--- config.mk ---
export PLATFORM = asap7
export DESIGN_NAME = pixel_conf_sequencer
export DESIGN_NICKNAME = d
export VERILOG_FILES = /design/src/rtl/rd53_pixconf_pkg.sv /design/src/rtl/pixel_conf_sequencer.sv
export SDC_FILE = /design/constraint.sdc
export NUM_CORES = 1
export LEC_CHECK = 0
export BUFFER_PORTS_ARGS = -buffer_cell BUFx2_ASAP7_75t_R
export CORE_AREA = 1.5 1.5 9.7 9.9
export CORNER = BC
export CTS_CLUSTER_SIZE = 16
export DETAILED_ROUTE_END_ITERATION = 8
export DIE_AREA = 0 0 11.2 11.4
export HOLD_SLACK_MARGIN = 10.0
export PLACE_DENSITY_LB_ADDON = 0.12
export SLEW_MARGIN = 40
export SYNTH_ARGS = -nofsm -noshare
export SYNTH_HDL_FRONTEND = slang
export SYNTH_SLANG_ARGS = --single-unit
--- constraint.sdc ---
# times in ps, capacitances in fF
create_clock -name Clk -period 235 [get_ports Clk]
set_input_delay 35.25 -clock Clk [delete_from_list [all_inputs] [get_ports Clk]]
set_output_delay 35.25 -clock Clk [all_outputs]
set_load 1 [all_outputs]
--- src/rtl/rd53_pixconf_pkg.sv ---
// Shared definitions for the pixel configuration latch sequencer: config byte layout,
// power-on default and FSM state encoding.
package rd53_pixconf_pkg;

  localparam int unsigned PIX_CONF_W = 8;

  // Config byte field positions: {sign, tdac[3:0], hitor_en, cal_en, hit_en}
  localparam int unsigned SIGN     = 7;
  localparam int unsigned TDAC_MSB = 6;
  localparam int unsigned TDAC_LSB = 3;
  localparam int unsigned HITOR_EN = 2;
  localparam int unsigned CAL_EN   = 1;
  localparam int unsigned HIT_EN   = 0;

  localparam logic [PIX_CONF_W-1:0] PIX_CONF_DEFAULT = 8'b0_1111_1_0_1;

  typedef enum logic [2:0] {
    StIdle,
    StSetup,
    StStrobe,
    StHold,
    StRead
  } pix_state_e;

  function automatic int unsigned max4(input int unsigned a, input int unsigned b,
                                       input int unsigned c, input int unsigned d);
    int unsigned m;
    m = a;
    if (b > m) m = b;
    if (c > m) m = c;
    if (d > m) m = d;
    return m;
  endfunction

endpackage

--- src/rtl/pixel_conf_sequencer.sv ---
// Region-level writer/reader for the per-pixel transparent config latches: sequences
// setup/strobe/hold around PixWr and returns single-pixel readback bytes.
module pixel_conf_sequencer
  import rd53_pixconf_pkg::*;
#(
  parameter int unsigned NPIX      = 8,
  parameter int unsigned SETUP_CYC = 1,
  parameter int unsigned WR_CYC    = 2,
  parameter int unsigned HOLD_CYC  = 1,
  parameter int unsigned RD_CYC    = 2,
  localparam int unsigned AW       = (NPIX > 1) ? $clog2(NPIX) : 1
) (
  input  logic                    Clk,
  input  logic                    Reset_b,
  input  logic                    CmdValid,
  output logic                    CmdReady,
  input  logic                    CmdWrite,
  input  logic                    CmdBcast,
  input  logic [AW-1:0]           CmdAddr,
  input  logic [PIX_CONF_W-1:0]   CmdData,
  output logic [PIX_CONF_W-1:0]   PixDataIn,
  output logic [NPIX-1:0]         PixWr,
  input  logic [NPIX*8-1:0]       PixDataOut,
  output logic                    RdValid,
  output logic [PIX_CONF_W-1:0]   RdData,
  output logic                    Busy
);

  localparam int unsigned MaxCyc = max4(SETUP_CYC, WR_CYC, HOLD_CYC, RD_CYC);
  localparam int unsigned CW     = (MaxCyc > 1) ? $clog2(MaxCyc) : 1;

  pix_state_e            state_q;
  logic [CW-1:0]         cnt_q;
  logic [AW-1:0]         addr_q;
  logic                  bcast_q;
  logic [NPIX-1:0]       wr_mask;
  logic [PIX_CONF_W-1:0] rd_byte;

  // Out-of-range addresses match no pixel: no strobe on write, zero on read.
  always_comb begin
    wr_mask = '0;
    rd_byte = '0;
    for (int i = 0; i < NPIX; i++) begin
      if (bcast_q || (addr_q == AW'(i))) wr_mask[i] = 1'b1;
      if (addr_q == AW'(i)) rd_byte = PixDataOut[8*i +: 8];
    end
  end

  assign Busy = ~CmdReady;

  always_ff @(posedge Clk or negedge Reset_b) begin
    if (!Reset_b) begin
      state_q   <= StIdle;
      cnt_q     <= '0;
      addr_q    <= '0;
      bcast_q   <= 1'b0;
      CmdReady  <= 1'b1;
      PixDataIn <= '0;
      PixWr     <= '0;
      RdValid   <= 1'b0;
      RdData    <= '0;
    end else begin
      RdValid <= 1'b0;
      unique case (state_q)
        StIdle: begin
          if (CmdValid) begin
            addr_q   <= CmdAddr;
            bcast_q  <= CmdBcast;
            CmdReady <= 1'b0;
            if (CmdWrite) begin
              PixDataIn <= CmdData;
              state_q   <= StSetup;
              cnt_q     <= CW'(SETUP_CYC - 1);
            end else begin
              state_q <= StRead;
              cnt_q   <= CW'(RD_CYC - 1);
            end
          end
        end
        StSetup: begin
          if (cnt_q == '0) begin
            state_q <= StStrobe;
            cnt_q   <= CW'(WR_CYC - 1);
            PixWr   <= wr_mask;
          end else begin
            cnt_q <= cnt_q - 1'b1;
          end
        end
        StStrobe: begin
          if (cnt_q == '0) begin
            state_q <= StHold;
            cnt_q   <= CW'(HOLD_CYC - 1);
            PixWr   <= '0;
          end else begin
            cnt_q <= cnt_q - 1'b1;
          end
        end
        StHold: begin
          if (cnt_q == '0) begin
            state_q  <= StIdle;
            CmdReady <= 1'b1;
          end else begin
            cnt_q <= cnt_q - 1'b1;
          end
        end
        StRead: begin
          // Sample on the last settle cycle; result and ready appear together.
          if (cnt_q == '0) begin
            state_q  <= StIdle;
            CmdReady <= 1'b1;
            RdValid  <= 1'b1;
            RdData   <= rd_byte;
          end else begin
            cnt_q <= cnt_q - 1'b1;
          end
        end
        default: begin
          state_q  <= StIdle;
          CmdReady <= 1'b1;
          PixWr    <= '0;
        end
      endcase
    end
  end

endmodule
**Word level (Yosys, flattened, before mapping)**

Index checks and enable logic that the tools add are counted.

- Output and inout bits: 27
- Input port bits: 80
- Bits in registers: 34
- Word-level logic and storage cells: 86

- Equal/unequal tests: 15
- $add $sub $neg: 1
- Bitwise gates (word level): 4
- Reductions and logical operators: 22
- Multiplexer cells: 35

Operators with widths:

| operator | count |
|---|---|
| two-way mux 8 bit | 10 |
| one-hot mux 8 bit (3 select lines) | 1 |
| two-way mux 1 bit | 16 |
| equality test 3 bit (second input constant) | 5 |
| two-way mux 3 bit | 5 |
| equality test 3 x 2 -> 1 bit (second input constant) | 4 |
| one-hot mux 3 bit (4 select lines) | 1 |
| AND reduction 3 bit | 3 |
| logical OR 1 bit | 8 |
| inequality test 2 bit (second input constant) | 4 |
| equality test 3 x 1 -> 1 bit (second input constant) | 2 |
| logical NOT 3 bit | 2 |
| one-hot mux 1 bit (3 select lines) | 2 |
| AND reduction 2 bit | 3 |
| OR reduction 3 bit | 2 |
| NOT 1 bit | 4 |
| AND reduction 4 bit | 1 |
| OR reduction 2 bit | 2 |
| nonzero test 3 bit | 1 |
| subtractor 1 bit (second input constant) | 1 |

**Logic depth before layout (Yosys ltp)**

Gate-level depths: netlist (run 1).

- Depth in word-level cells: 9
- Depth in mapped cells: 7
- Depth with buffers taken out: 5

**Least setup slack after synthesis (run 1)**

OpenSTA, ideal clock, no wires.

- Path type: reg-to-reg
- Start point: register state_q[0]
- End point: register PixDataIn[0]
- Clock period less this slack: 168.2 ps
- Data arrival time: 153.5 ps
- Library setup time: 14.7 ps
- Slack: 66.8 ps
- Buffers on the path: 2
- Cell stages (with the launch flop): 6
- Path through: DFFASRHQNx1 > AND4x1 > BUFx3 > AND2x4 > BUFx4f > AO21x1

- Cells in the longest elaborated chain, start to end: 2

RTL lines:

| what | RTL line | RTL |
|---|---|---|
| start, declared | pixel_conf_sequencer.sv:32 | `pix_state_e state_q;` |
| start signal, assigned | pixel_conf_sequencer.sv:53 | `state_q <= StIdle;` |
| start signal, assigned | pixel_conf_sequencer.sv:72 | `state_q <= StSetup;` |
| start signal, assigned | pixel_conf_sequencer.sv:75 | `state_q <= StRead;` |
| logical NOT 3 bit | pixel_conf_sequencer.sv:64 | `unique case (state_q)` |
| AND reduction 3 bit (no line) | n/a |  |
| end signal, assigned | pixel_conf_sequencer.sv:71 | `PixDataIn <= CmdData;` |
| end, declared | pixel_conf_sequencer.sv:21 | `output logic [PIX_CONF_W-1:0] PixDataIn,` |

No other way between the ends.
A chain may end at the register's enable or synchronous reset.

**Final worst setup path (run 1)**

- Start point: register addr_q[0]
- End point: register RdData[3]

- Cells in the longest elaborated chain, start to end: 9
- Elaborated cells on any way between the ends: 16
- Classes of those cells: 7 x eq/ne; 8 x mux; 1 x reduce/logical

RTL lines:

| what | RTL line | RTL |
|---|---|---|
| start, declared | pixel_conf_sequencer.sv:34 | `logic [AW-1:0] addr_q;` |
| start signal, assigned | pixel_conf_sequencer.sv:67 | `addr_q <= CmdAddr;` |
| logical NOT 3 bit | pixel_conf_sequencer.sv:45 | `if (addr_q == AW'(i)) rd_byte = PixDataOut[8*i +: 8];` |
| two-way mux 8 bit (7 in a row) | pixel_conf_sequencer.sv:45 |  |
| two-way mux 8 bit * | pixel_conf_sequencer.sv:45 |  |
| end signal, assigned | pixel_conf_sequencer.sv:112 | `RdData <= rd_byte;` |
| end, declared | pixel_conf_sequencer.sv:25 | `output logic [PIX_CONF_W-1:0] RdData,` |

Every way passes the cells marked *; elsewhere a longest branch is shown, timed or not.

==> results of run 1 <==
## layout by cell type (no fill, tap or decap), types with 3 or more instances in the layout
| master | instances |
|---|---|
| AND2x2 | 26 |
| AND3x1 | 12 |
| AO21x1 | 52 |
| AO21x2 | 3 |
| AO221x1 | 4 |
| AO22x1 | 5 |
| AO32x1 | 10 |
| BUFx2 | 123 |
| BUFx3 | 5 |
| DFFASRHQNx1 | 34 |
| INVx1 | 34 |
| NAND2x1 | 4 |
| NOR2x1 | 16 |
| OA211x2 | 5 |
| OA21x2 | 12 |
| OR3x1 | 3 |
| TIEHIx1 | 34 |
## power breakdown
group | internal [W] | total (W) | switching [W]
Clock | 0.0000502 | 0.000126 | 0.0000759
Sequential | 0.000366 | 0.000451 | 0.0000857
Combinational | 0.000507 | 0.000929 | 0.000422
Total | 0.000923 | 0.00151 | 0.000584
## cell families (layout without fill, tap and decap cells)
family	Yosys count	in the layout	share of synthesized area, %
AO/OA/AOI/OAI	97	97	30.8
XOR/XNOR	1	1	0.496
buffers and inverters	53	168	9.97
flip-flops	34	34	39.9
other	1	34	0.135
AND/OR/NAND/NOR	67	67	18.8
## Yosys cell counts, types with 5 or more instances
cell          n  area [um2]
AO21x1       52        4.55
DFFASRHQNx1  34        12.9
INVx1        34        1.49
AND2x2       26        2.27
NOR2x1       16        1.40
AND3x1       12        1.05
OA21x2       12        1.22
AO32x1       10        1.17
BUFx3         6       0.525
AO22x1        5       0.656
OA211x2       5       0.583
## critical path, cell delays in order, from the launching register on
cell         delay (ps)
DFFASRHQNx1          77
BUFx3                34
AND2x2               20
AO21x1               15
AND2x2               14
OR4x1                25
OA21x2               14
## final timing paths
path	end	slack, ps	cells past startpoint
setup / recovery	RdData[3]	32	6
hold / removal	PixDataIn[0]	13	1
setup reg to reg	RdData[3]	32	6
hold reg to reg	CmdReady	43	1
max in group asynchronous	CmdReady	176	1
min in group Clk	bcast_q	18	3
## registers in the layout, indices dropped and copies added (netlist names)
register	flops
bcast_q	1
CmdReady	1
state_q	3
addr_q	3
PixWr	8
RdData	8
RdValid	1
PixDataIn	8
cnt_q	1
## metal layers
layer	up-vias	global-route usage [%]	part of all wire, %
M1	1127	-	-
M2	1445	17.9	35
M3	225	13.8	43
M4	72	3.47	13
M5	0	5.15	10
M6	0	0	0
M7	-	0	0
## cell type report
| type | instances | area [um2] |
|---|---|---|
| repair buffers | 123 | 9.04 |
| clock buffers | 6 | 0.539 |
| flip-flops and latches | 34 | 12.9 |
| well taps | 60 | 1.75 |
| clock inverters | 1 | 0.0729 |
| fillers | 417 | 22.3 |
| multi-input cells | 165 | 16.2 |
| tie cells | 34 | 1.49 |
| inverters | 38 | 1.76 |
## metrics by stage
step	util (%)	std cells	total power, W	setup WS [ps]	cell area (um2)
after detailed placement	63.9	442	0.00139	37.9	42.2
after CTS	66.2	461	0.00151	36.3	43.7
after floorplan	-	286	0.00122	66.8	33.8
after global placement	63.9	442	0.00138	40.6	42.2
after global routing	66.2	461	0.00157	29.9	43.7
final	66.2	461	0.00151	32.3	43.7
==> summary.md, run 1 <==
| Metric | Value |
|---|---|
| Post-CTS Setup Bufs | `0` |
| Routed wl M4 | `107 um` |
| Drt via density | `6.22` |
| M2 Wirelength | `295 um` |
| Num rows | `30` |
| Area of the die | `128 um2` |
| Final worst-path cycle share | `86.2%` |
| Crit Path Category | `reg2reg` |
| Number of global-route vias before repair | `2817` |
| Fraction of layout instances using a drive strength above 1 | `47.1%` |
| # DRC | `0` |
| Yosys warns | `1` |
| CP arrival | `241 ps` |
| # resized after CTS | `0` |
| Seq/Total Area, Yosys | `39.9%` |
| Max VDD drop | `6.35 mV` |
| Maximum number of pins on one net before global-route repair | `35` |
| Fin. Hold Viols | `0` |
| P per Cell Area | `34500 nW/um2` |
| Crit start category | `flop` |
| TritonCTS Buffers | `5` |
| Clock sink count | `34` |
| CP startpoint | `addr_q[0]` |
| Post-detail-place hpwl | `683 um` |
| Width of the die | `11.2 um` |
| Clock Path Buffers | `2` |
| Worst clock skew | `3.78 ps` |
| Global route overflow | `0` |
| Slew Limit Fails | `0` |
| Crit path required time | `273 ps` |
| Hold Slack | `13.4 ps` |
| Status | `finished clean` |
| Worst rel slew slack | `66.3%` |
| Clock Latency Late Sink | `38 ps` |
| Vias | `2869` |
| Boundary pin count | `107` |
| Routed WL | `855 um` |
| Area Overhead vs Synth | `35.2%` |
| Global-route wire length before repair | `1350 um` |
| Slew @ Worst Pin | `108 ps` |
| Minimum clock period | `203 ps` |
| Ys flop type | `DFFASRHQNx1` |
| Mapped Area | `32.3 um2` |
| Max Clock Freq | `4930 MHz` |
| Post-synthesis cell type count | `32` |
| CTS tree | `built` |
| M3 wire length | `364 um` |
| Crit-path max FO | `14` |
| Die Height | `11.4 um` |
| # port buffers | `106` |
| Starting density of the core | `48.9%` |
| Ys async rst share | `100%` |
| DRT iter0 DRCs | `92` |
| Syn Inst Count | `253` |
| ANT nets after route | `0` |
| FF-to-FF Start | `addr_q[0]` |
| Total GRT Usage | `8.11%` |
| WL/cell | `1.85 um` |
| Hold Crit Class | `in2async` |
| Clock transition at path regs | `25 ps` |
| Static leakage | `21.5 nW` |
| Synthesized area per cell | `0.128 um2` |
| RSZ-0062 raised after global routing | `false` |
| Post-CTS Hold Fix Bufs | `12` |
| Root buffer cell | `BUFx2` |
| Inserted Diodes | `0` |
| Core ar. | `66.0 um2` |
| Setup violators final | `0` |
| Max_cap viols | `0` |
| Setup TNS | `0 ps` |
| Final Net Count | `481` |
| Drt pass-1 iters | `3` |
| H-tree depth | `2` |
| Crit end category | `flop` |
| Synth Register Bits | `34` |
| Placer Congestion | `0.530` |
Power figures use the tool's default switching activity.
==> run 2, diff against run 1 <==
--- a/config.mk
+++ b/config.mk
@@ -12,4 +12,5 @@
 export DETAILED_ROUTE_END_ITERATION = 8
 export DIE_AREA = 0 0 11.2 11.4
+export GPL_TIMING_DRIVEN = 0
 export HOLD_SLACK_MARGIN = 10.0
 export PLACE_DENSITY_LB_ADDON = 0.12
==> constraint.sdc (replaced) <==
# times in ps, capacitances in fF
create_clock -name Clk -period 235 [get_ports Clk]
set_input_delay 35.25 -clock Clk [delete_from_list [all_inputs] [get_ports Clk]]
set_output_delay 35.25 -clock Clk [all_outputs]
set_load 0.5 [all_outputs]
==> summary.md, run 2 (same netlist as run 1, synthesis figures left out) <==
| Metric | Value |
|---|---|
| Area Overhead vs Synth | `39.2%` |
| Worst path top cell family by delay | `flip-flops` |
| M2 Wirelength | `304 um` |
| Final instance area | `45.0 um2` |
| ANT nets after route | `0` |
| Crit-path max FO | `10` |
| Setup TNS | `0 ps` |
| Clock network fraction of total power | `10.0%` |
| Root buffer cell | `BUFx2` |
| Static leakage | `22.7 nW` |
| R2r endpoint | `PixDataIn[7]` |
| Status | `finished clean` |
| Total GRT Usage | `8.38%` |
| Core ar. | `66.0 um2` |
| DRT iter0 DRCs | `74` |
| Area of the die | `128 um2` |
| Layout Cells excl Fill | `472` |
| Post-CTS Setup Bufs | `0` |
| Clock Path Buffers | `2` |
| Placer Congestion | `0.514` |
| Max VDD drop | `7.72 mV` |
| Final worst-path cycle share | `77.9%` |
| Commonest non-fill, non-tap cell in the layout | `BUFx2` |
| M3 wire length | `371 um` |
| Maximum number of pins on one net before global-route repair | `35` |
| Largest registers | `PixDataIn x8, PixWr x8, RdData x8` |
| FF-to-FF Start | `state_q[0]` |
| Inserted Diodes | `0` |
| Crit end category | `flop` |
| Cell count of the worst reg-to-reg path | `5` |
| Width of the die | `11.2 um` |
| Area post-placement | `43.2 um2` |
| WL/cell | `1.86 um` |
| Crit path required time | `261 ps` |
| Most frequent cells in the layout | `127 x BUFx2, 52 x AO21x1, 34 x DFFASRHQNx1, 34 x TIEHIx1, 34 x INVx1` |
| # DRC | `0` |
| Crit Path Category | `reg2reg` |
| Final Net Count | `491` |
| Worst-path cell chain | `AND4x1 > BUFx3 > AND2x4 > BUFx4f > AO21x1` |
| Clock Latency Late Sink | `39 ps` |
| P per Cell Area | `35000 nW/um2` |
| Vias | `3000` |
| CTS tree | `built` |
| Largest stage delay on the critical path | `62 ps` |
| # port buffers | `106` |
| Util after Layout | `68.1%` |
| Max_cap viols | `0` |
| Fin. Hold Viols | `0` |
| Switching share of total power | `37.4%` |
| Inst Count DP | `452` |
| R2r setup slk | `52 ps` |
| # resized after CTS | `0` |
| Internal power | `0.000986 W` |
| Fraction of layout instances using a drive strength above 1 | `48.5%` |
| Routed WL | `879 um` |
| Hold Crit Class | `in2async` |
| Routed wl M4 | `106 um` |
| Boundary pin count | `107` |
| Starting density of the core | `48.9%` |
| Post-CTS Hold Fix Bufs | `12` |
| Hold Slack | `10.6 ps` |
| Drt pass-1 iters | `4` |
| Sw power | `0.000589 W` |
| Minimum clock period | `183 ps` |
| Global-route wire length before repair | `1390 um` |
| Num rows | `30` |
| H-tree depth | `2` |
| TritonCTS Buffers | `5` |
| Post-detail-place hpwl | `709 um` |
| Gate power share | `62.5%` |
| Worst rel slew slack | `64.0%` |
| Global route overflow | `0` |
| Slew @ Worst Pin | `115 ps` |
| Max Clock Freq | `5460 MHz` |
| Worst clock skew | `3.71 ps` |
| Slew Limit Fails | `0` |
| Clock sink count | `34` |
| Slowest cell on the critical path | `DFFASRHQNx1` |
| Number of global-route vias before repair | `2870` |
| Seq pwr share | `27.5%` |
| Buf/Inv on CP | `2` |
| RSZ-0062 raised after global routing | `false` |
| Clock transition at path regs | `25 ps` |
| CP arrival | `209 ps` |
| Die Height | `11.4 um` |
| Crit start category | `flop` |
| Setup violators final | `0` |
| Drt via density | `6.36` |
## run 2: worst register-to-register path, delay by kind of cell (launching register included)
kind	cells	stage delay, ps
and+or+nand+nor	2	52
DFF	1	62
buffers and inverters	2	42
AOI/OAI and AO/OA	1	16
## run 2: area by class of cell
class,count,area (um2)
tie,34,1.49
multi-input combinational,165,16.2
sequential,34,12.9
tap,60,1.75
inverter,38,1.76
fill,408,21.1
timing repair buffer,118,8.60
buffer,15,1.46
clock inverter,1,0.0875
clock buffer,7,0.773
## run 2: how the worst max path moves through the flow
stage / startpoint / endpoint / slack, ps / cells past startpoint
after floorplan: state_q[0] / PixDataIn[0] / 67 / 5
after global placement: state_q[0] / PixDataIn[7] / 57 / 5
after detailed placement: state_q[0] / PixDataIn[6] / 56 / 5
after CTS: state_q[0] / PixDataIn[7] / 52 / 5
after global routing: state_q[0] / PixDataIn[7] / 45 / 6
final: state_q[0] / PixDataIn[7] / 52 / 5
## run 2: layer usage
layer | share of wire [%] | GRT usage (%) | vias to the layer above
M1 | - | - | 1148
M2 | 35 | 17.7 | 1518
M3 | 42 | 14.6 | 257
M4 | 12 | 3.60 | 77
M5 | 11 | 5.74 | 0
M6 | 0 | 0 | 0
M7 | 0 | 0 | -
## run 2: per-stage QoR
stage | total power [W] | setup WS (ps)
2_1_floorplan | 0.00121 | 66.8
3_3_place_gp | 0.00141 | 57.0
3_5_place_dp | 0.00142 | 55.5
4_1_cts | 0.00158 | 52.1
5_1_grt | 0.00164 | 44.8
6_report | 0.00158 | 51.8
## run 2: power groups by stage
stage               Clock, W  Sequential [W]  Combinational [W]
floorplan                  0        0.000432           0.000773
global placement           0        0.000438           0.000969
finish              0.000158        0.000433           0.000985
global route        0.000165        0.000439            0.00103
CTS                 0.000159        0.000433           0.000985
detailed placement         0        0.000440           0.000979
==> run 3, diff against run 2 <==
- CORE_AREA: 1.5 1.5 9.7 9.9 -> 1.5 1.5 10.1 10.3
- DIE_AREA: 0 0 11.2 11.4 -> 0 0 11.6 11.8
- clock period: 235 -> 150 ps (I/O delays scaled with it)
==> summary.md, run 3 (same netlist as run 1, synthesis figures left out) <==
| Metric | Value |
|---|---|
| Status | `finished with violations` |
| Failing checks | `setup timing` |
| DRT iter0 DRCs | `78` |
| Num rows | `32` |
| Max VDD drop | `12.4 mV` |
| Post-detail-place hpwl | `714 um` |
| Slew Limit Fails | `0` |
| Inserted Diodes | `0` |
| Crit-path max FO | `6` |
| Util after Layout | `66.0%` |
| Crit path required time | `174 ps` |
| TritonCTS Buffers | `5` |
| Clock transition at path regs | `23 ps` |
| Routed wl M4 | `88 um` |
| Pre-CTS setup slack | `-27.9 ps` |
| H-tree depth | `2` |
| Fin. Hold Viols | `0` |
| Minimum clock period | `174 ps` |
| Final instance area | `49.0 um2` |
| Global-route wire length before repair | `1460 um` |
| Worst clock skew | `3.75 ps` |
| Buf/Inv on CP | `2` |
| Fill cell count | `438` |
| # port buffers | `106` |
| Maximum number of pins on one net before global-route repair | `35` |
| CP arrival | `199 ps` |
| Root buffer cell | `BUFx2` |
| # DRC | `0` |
| Total GRT Usage | `8.37%` |
| Worst rel slew slack | `64.9%` |
| Clock Path Buffers | `2` |
| Hold Crit Class | `in2async` |
| WL/cell | `1.85 um` |
| M2 Wirelength | `323 um` |
| Slew @ Worst Pin | `112 ps` |
| Largest registers | `PixDataIn x8, PixWr x8, RdData x8` |
| R2r setup slk | `-24 ps` |
| Final Net Count | `523` |
| R2r endpoint | `RdData[5]` |
| Final worst-path cycle share | `116%` |
| RSZ-0062 raised after global routing | `true` |
| Routed WL | `936 um` |
| Boundary pin count | `107` |
| Core ar. | `74.2 um2` |
| Commonest non-fill, non-tap cell in the layout | `BUFx2` |
| Width of the die | `11.6 um` |
| Setup ws final | `-24.1 ps` |
| Area post-placement | `43.8 um2` |
| Drt via density | `6.14` |
| Max_cap viols | `0` |
| Hold Slack | `11.6 ps` |
| Crit Path Category | `reg2reg` |
| CP most frequent cell | `AO21x1` |
| Worst path top cell family by delay | `compound AO/OA/AOI/OAI gates` |
| Setup violators final | `25` |
| Global route overflow | `0` |
| CTS tree | `built` |
| M3 wire length | `399 um` |
| Top routing layer used | `M5` |
| Most frequent cells in the layout | `137 x BUFx2, 52 x AO21x1, 34 x DFFASRHQNx1, 34 x TIEHIx1, 33 x INVx1` |
| Drt pass-1 iters | `4` |
| Vias | `3113` |
| Crit start category | `flop` |
| Slowest cell on the critical path | `DFFASRHQNx1` |
| FF-to-FF Start | `addr_q[1]` |
| Cell count of the worst reg-to-reg path | `7` |
| Die Height | `11.8 um` |
| Placer Congestion | `0.528` |
| Worst-path cell chain | `BUFx6f > BUFx12f > AND3x1 > AO21x1 > AO221x1 > AO21x1 > OA21x2` |
| ANT nets after route | `0` |
| Largest stage delay on the critical path | `51 ps` |
| Clock sink count | `34` |
| P per Cell Area | `54900 nW/um2` |
| Static leakage | `26.5 nW` |
| Fraction of layout instances using a drive strength above 1 | `53.7%` |
| Max Clock Freq | `5740 MHz` |
| Clock Latency Late Sink | `38 ps` |
| Starting density of the core | `43.6%` |
| Area of the die | `137 um2` |
| Number of global-route vias before repair | `3083` |
| Crit end category | `flop` |
| Area Overhead vs Synth | `51.5%` |
==> run 3: changes by cell type in the layout (fill, tap and decap cells not counted), sizes merged <==
cell	delta
BUF	+31
==> run 3: through the flow <==
step | std cells | TNS (ps) | total power [W]
after floorplan | 286 | -215 | 0.00193
after global placement | 456 | -424 | 0.00225
after detailed placement | 456 | -441 | 0.00226
after CTS | 505 | -394 | 0.00264
after global routing | 507 | -501 | 0.00279
final | 507 | -408 | 0.00269
==> run 3: cell type report <==
| type | count | area [um2] | area share [%] |
|---|---|---|---|
| Sequential cell | 34 | 12.9 | 26.3 |
| Buffer | 14 | 1.91 | 3.90 |
| Timing Repair Buffer | 151 | 11.8 | 24.0 |
| Tap cell | 64 | 1.87 | 3.81 |
| Multi-Input combinational cell | 165 | 16.7 | 34.0 |
| Tie cell | 34 | 1.49 | 3.04 |
| Clock buffer | 6 | 0.539 | 1.10 |
| Inverter | 38 | 1.79 | 3.66 |
| Clock inverter | 1 | 0.0729 | 0.149 |
==> run 3: worst max-delay path by stage <==
stage	from	to	slack, ps	cells after the start
after floorplan	state_q[1]	PixWr[0]	-16	6
after global placement	state_q[1]	PixWr[4]	-25	6
after detailed placement	state_q[1]	PixWr[4]	-28	6
after CTS	addr_q[1]	RdData[5]	-23	7
after global routing	addr_q[1]	RdData[5]	-27	7
final	addr_q[1]	RdData[5]	-24	7
==> run 3: power breakdown <==
part	switching, W	total, W	internal (W)
logic	0.000765	0.00182	0.00105
clock network	0.000114	0.000192	0.0000785
registers	0.000104	0.000677	0.000573
==> run 3: metal layers <==
layer	vias to the layer above	track usage [%]
M3	244	15.2
M2	1577	17.5
M1	1211	-
M7	-	0
M4	81	2.20
M5	0	6.79
M6	0	0
==> run 3: repair_timing <==
action,CTS,global route
setup buffers,13,4
endpoints found under the setup margin,25,32
cloned,4,0
pin swaps,5,3
gates resized for setup,19,13
endpoints found under the hold margin,45,0
hold buffers,25,0
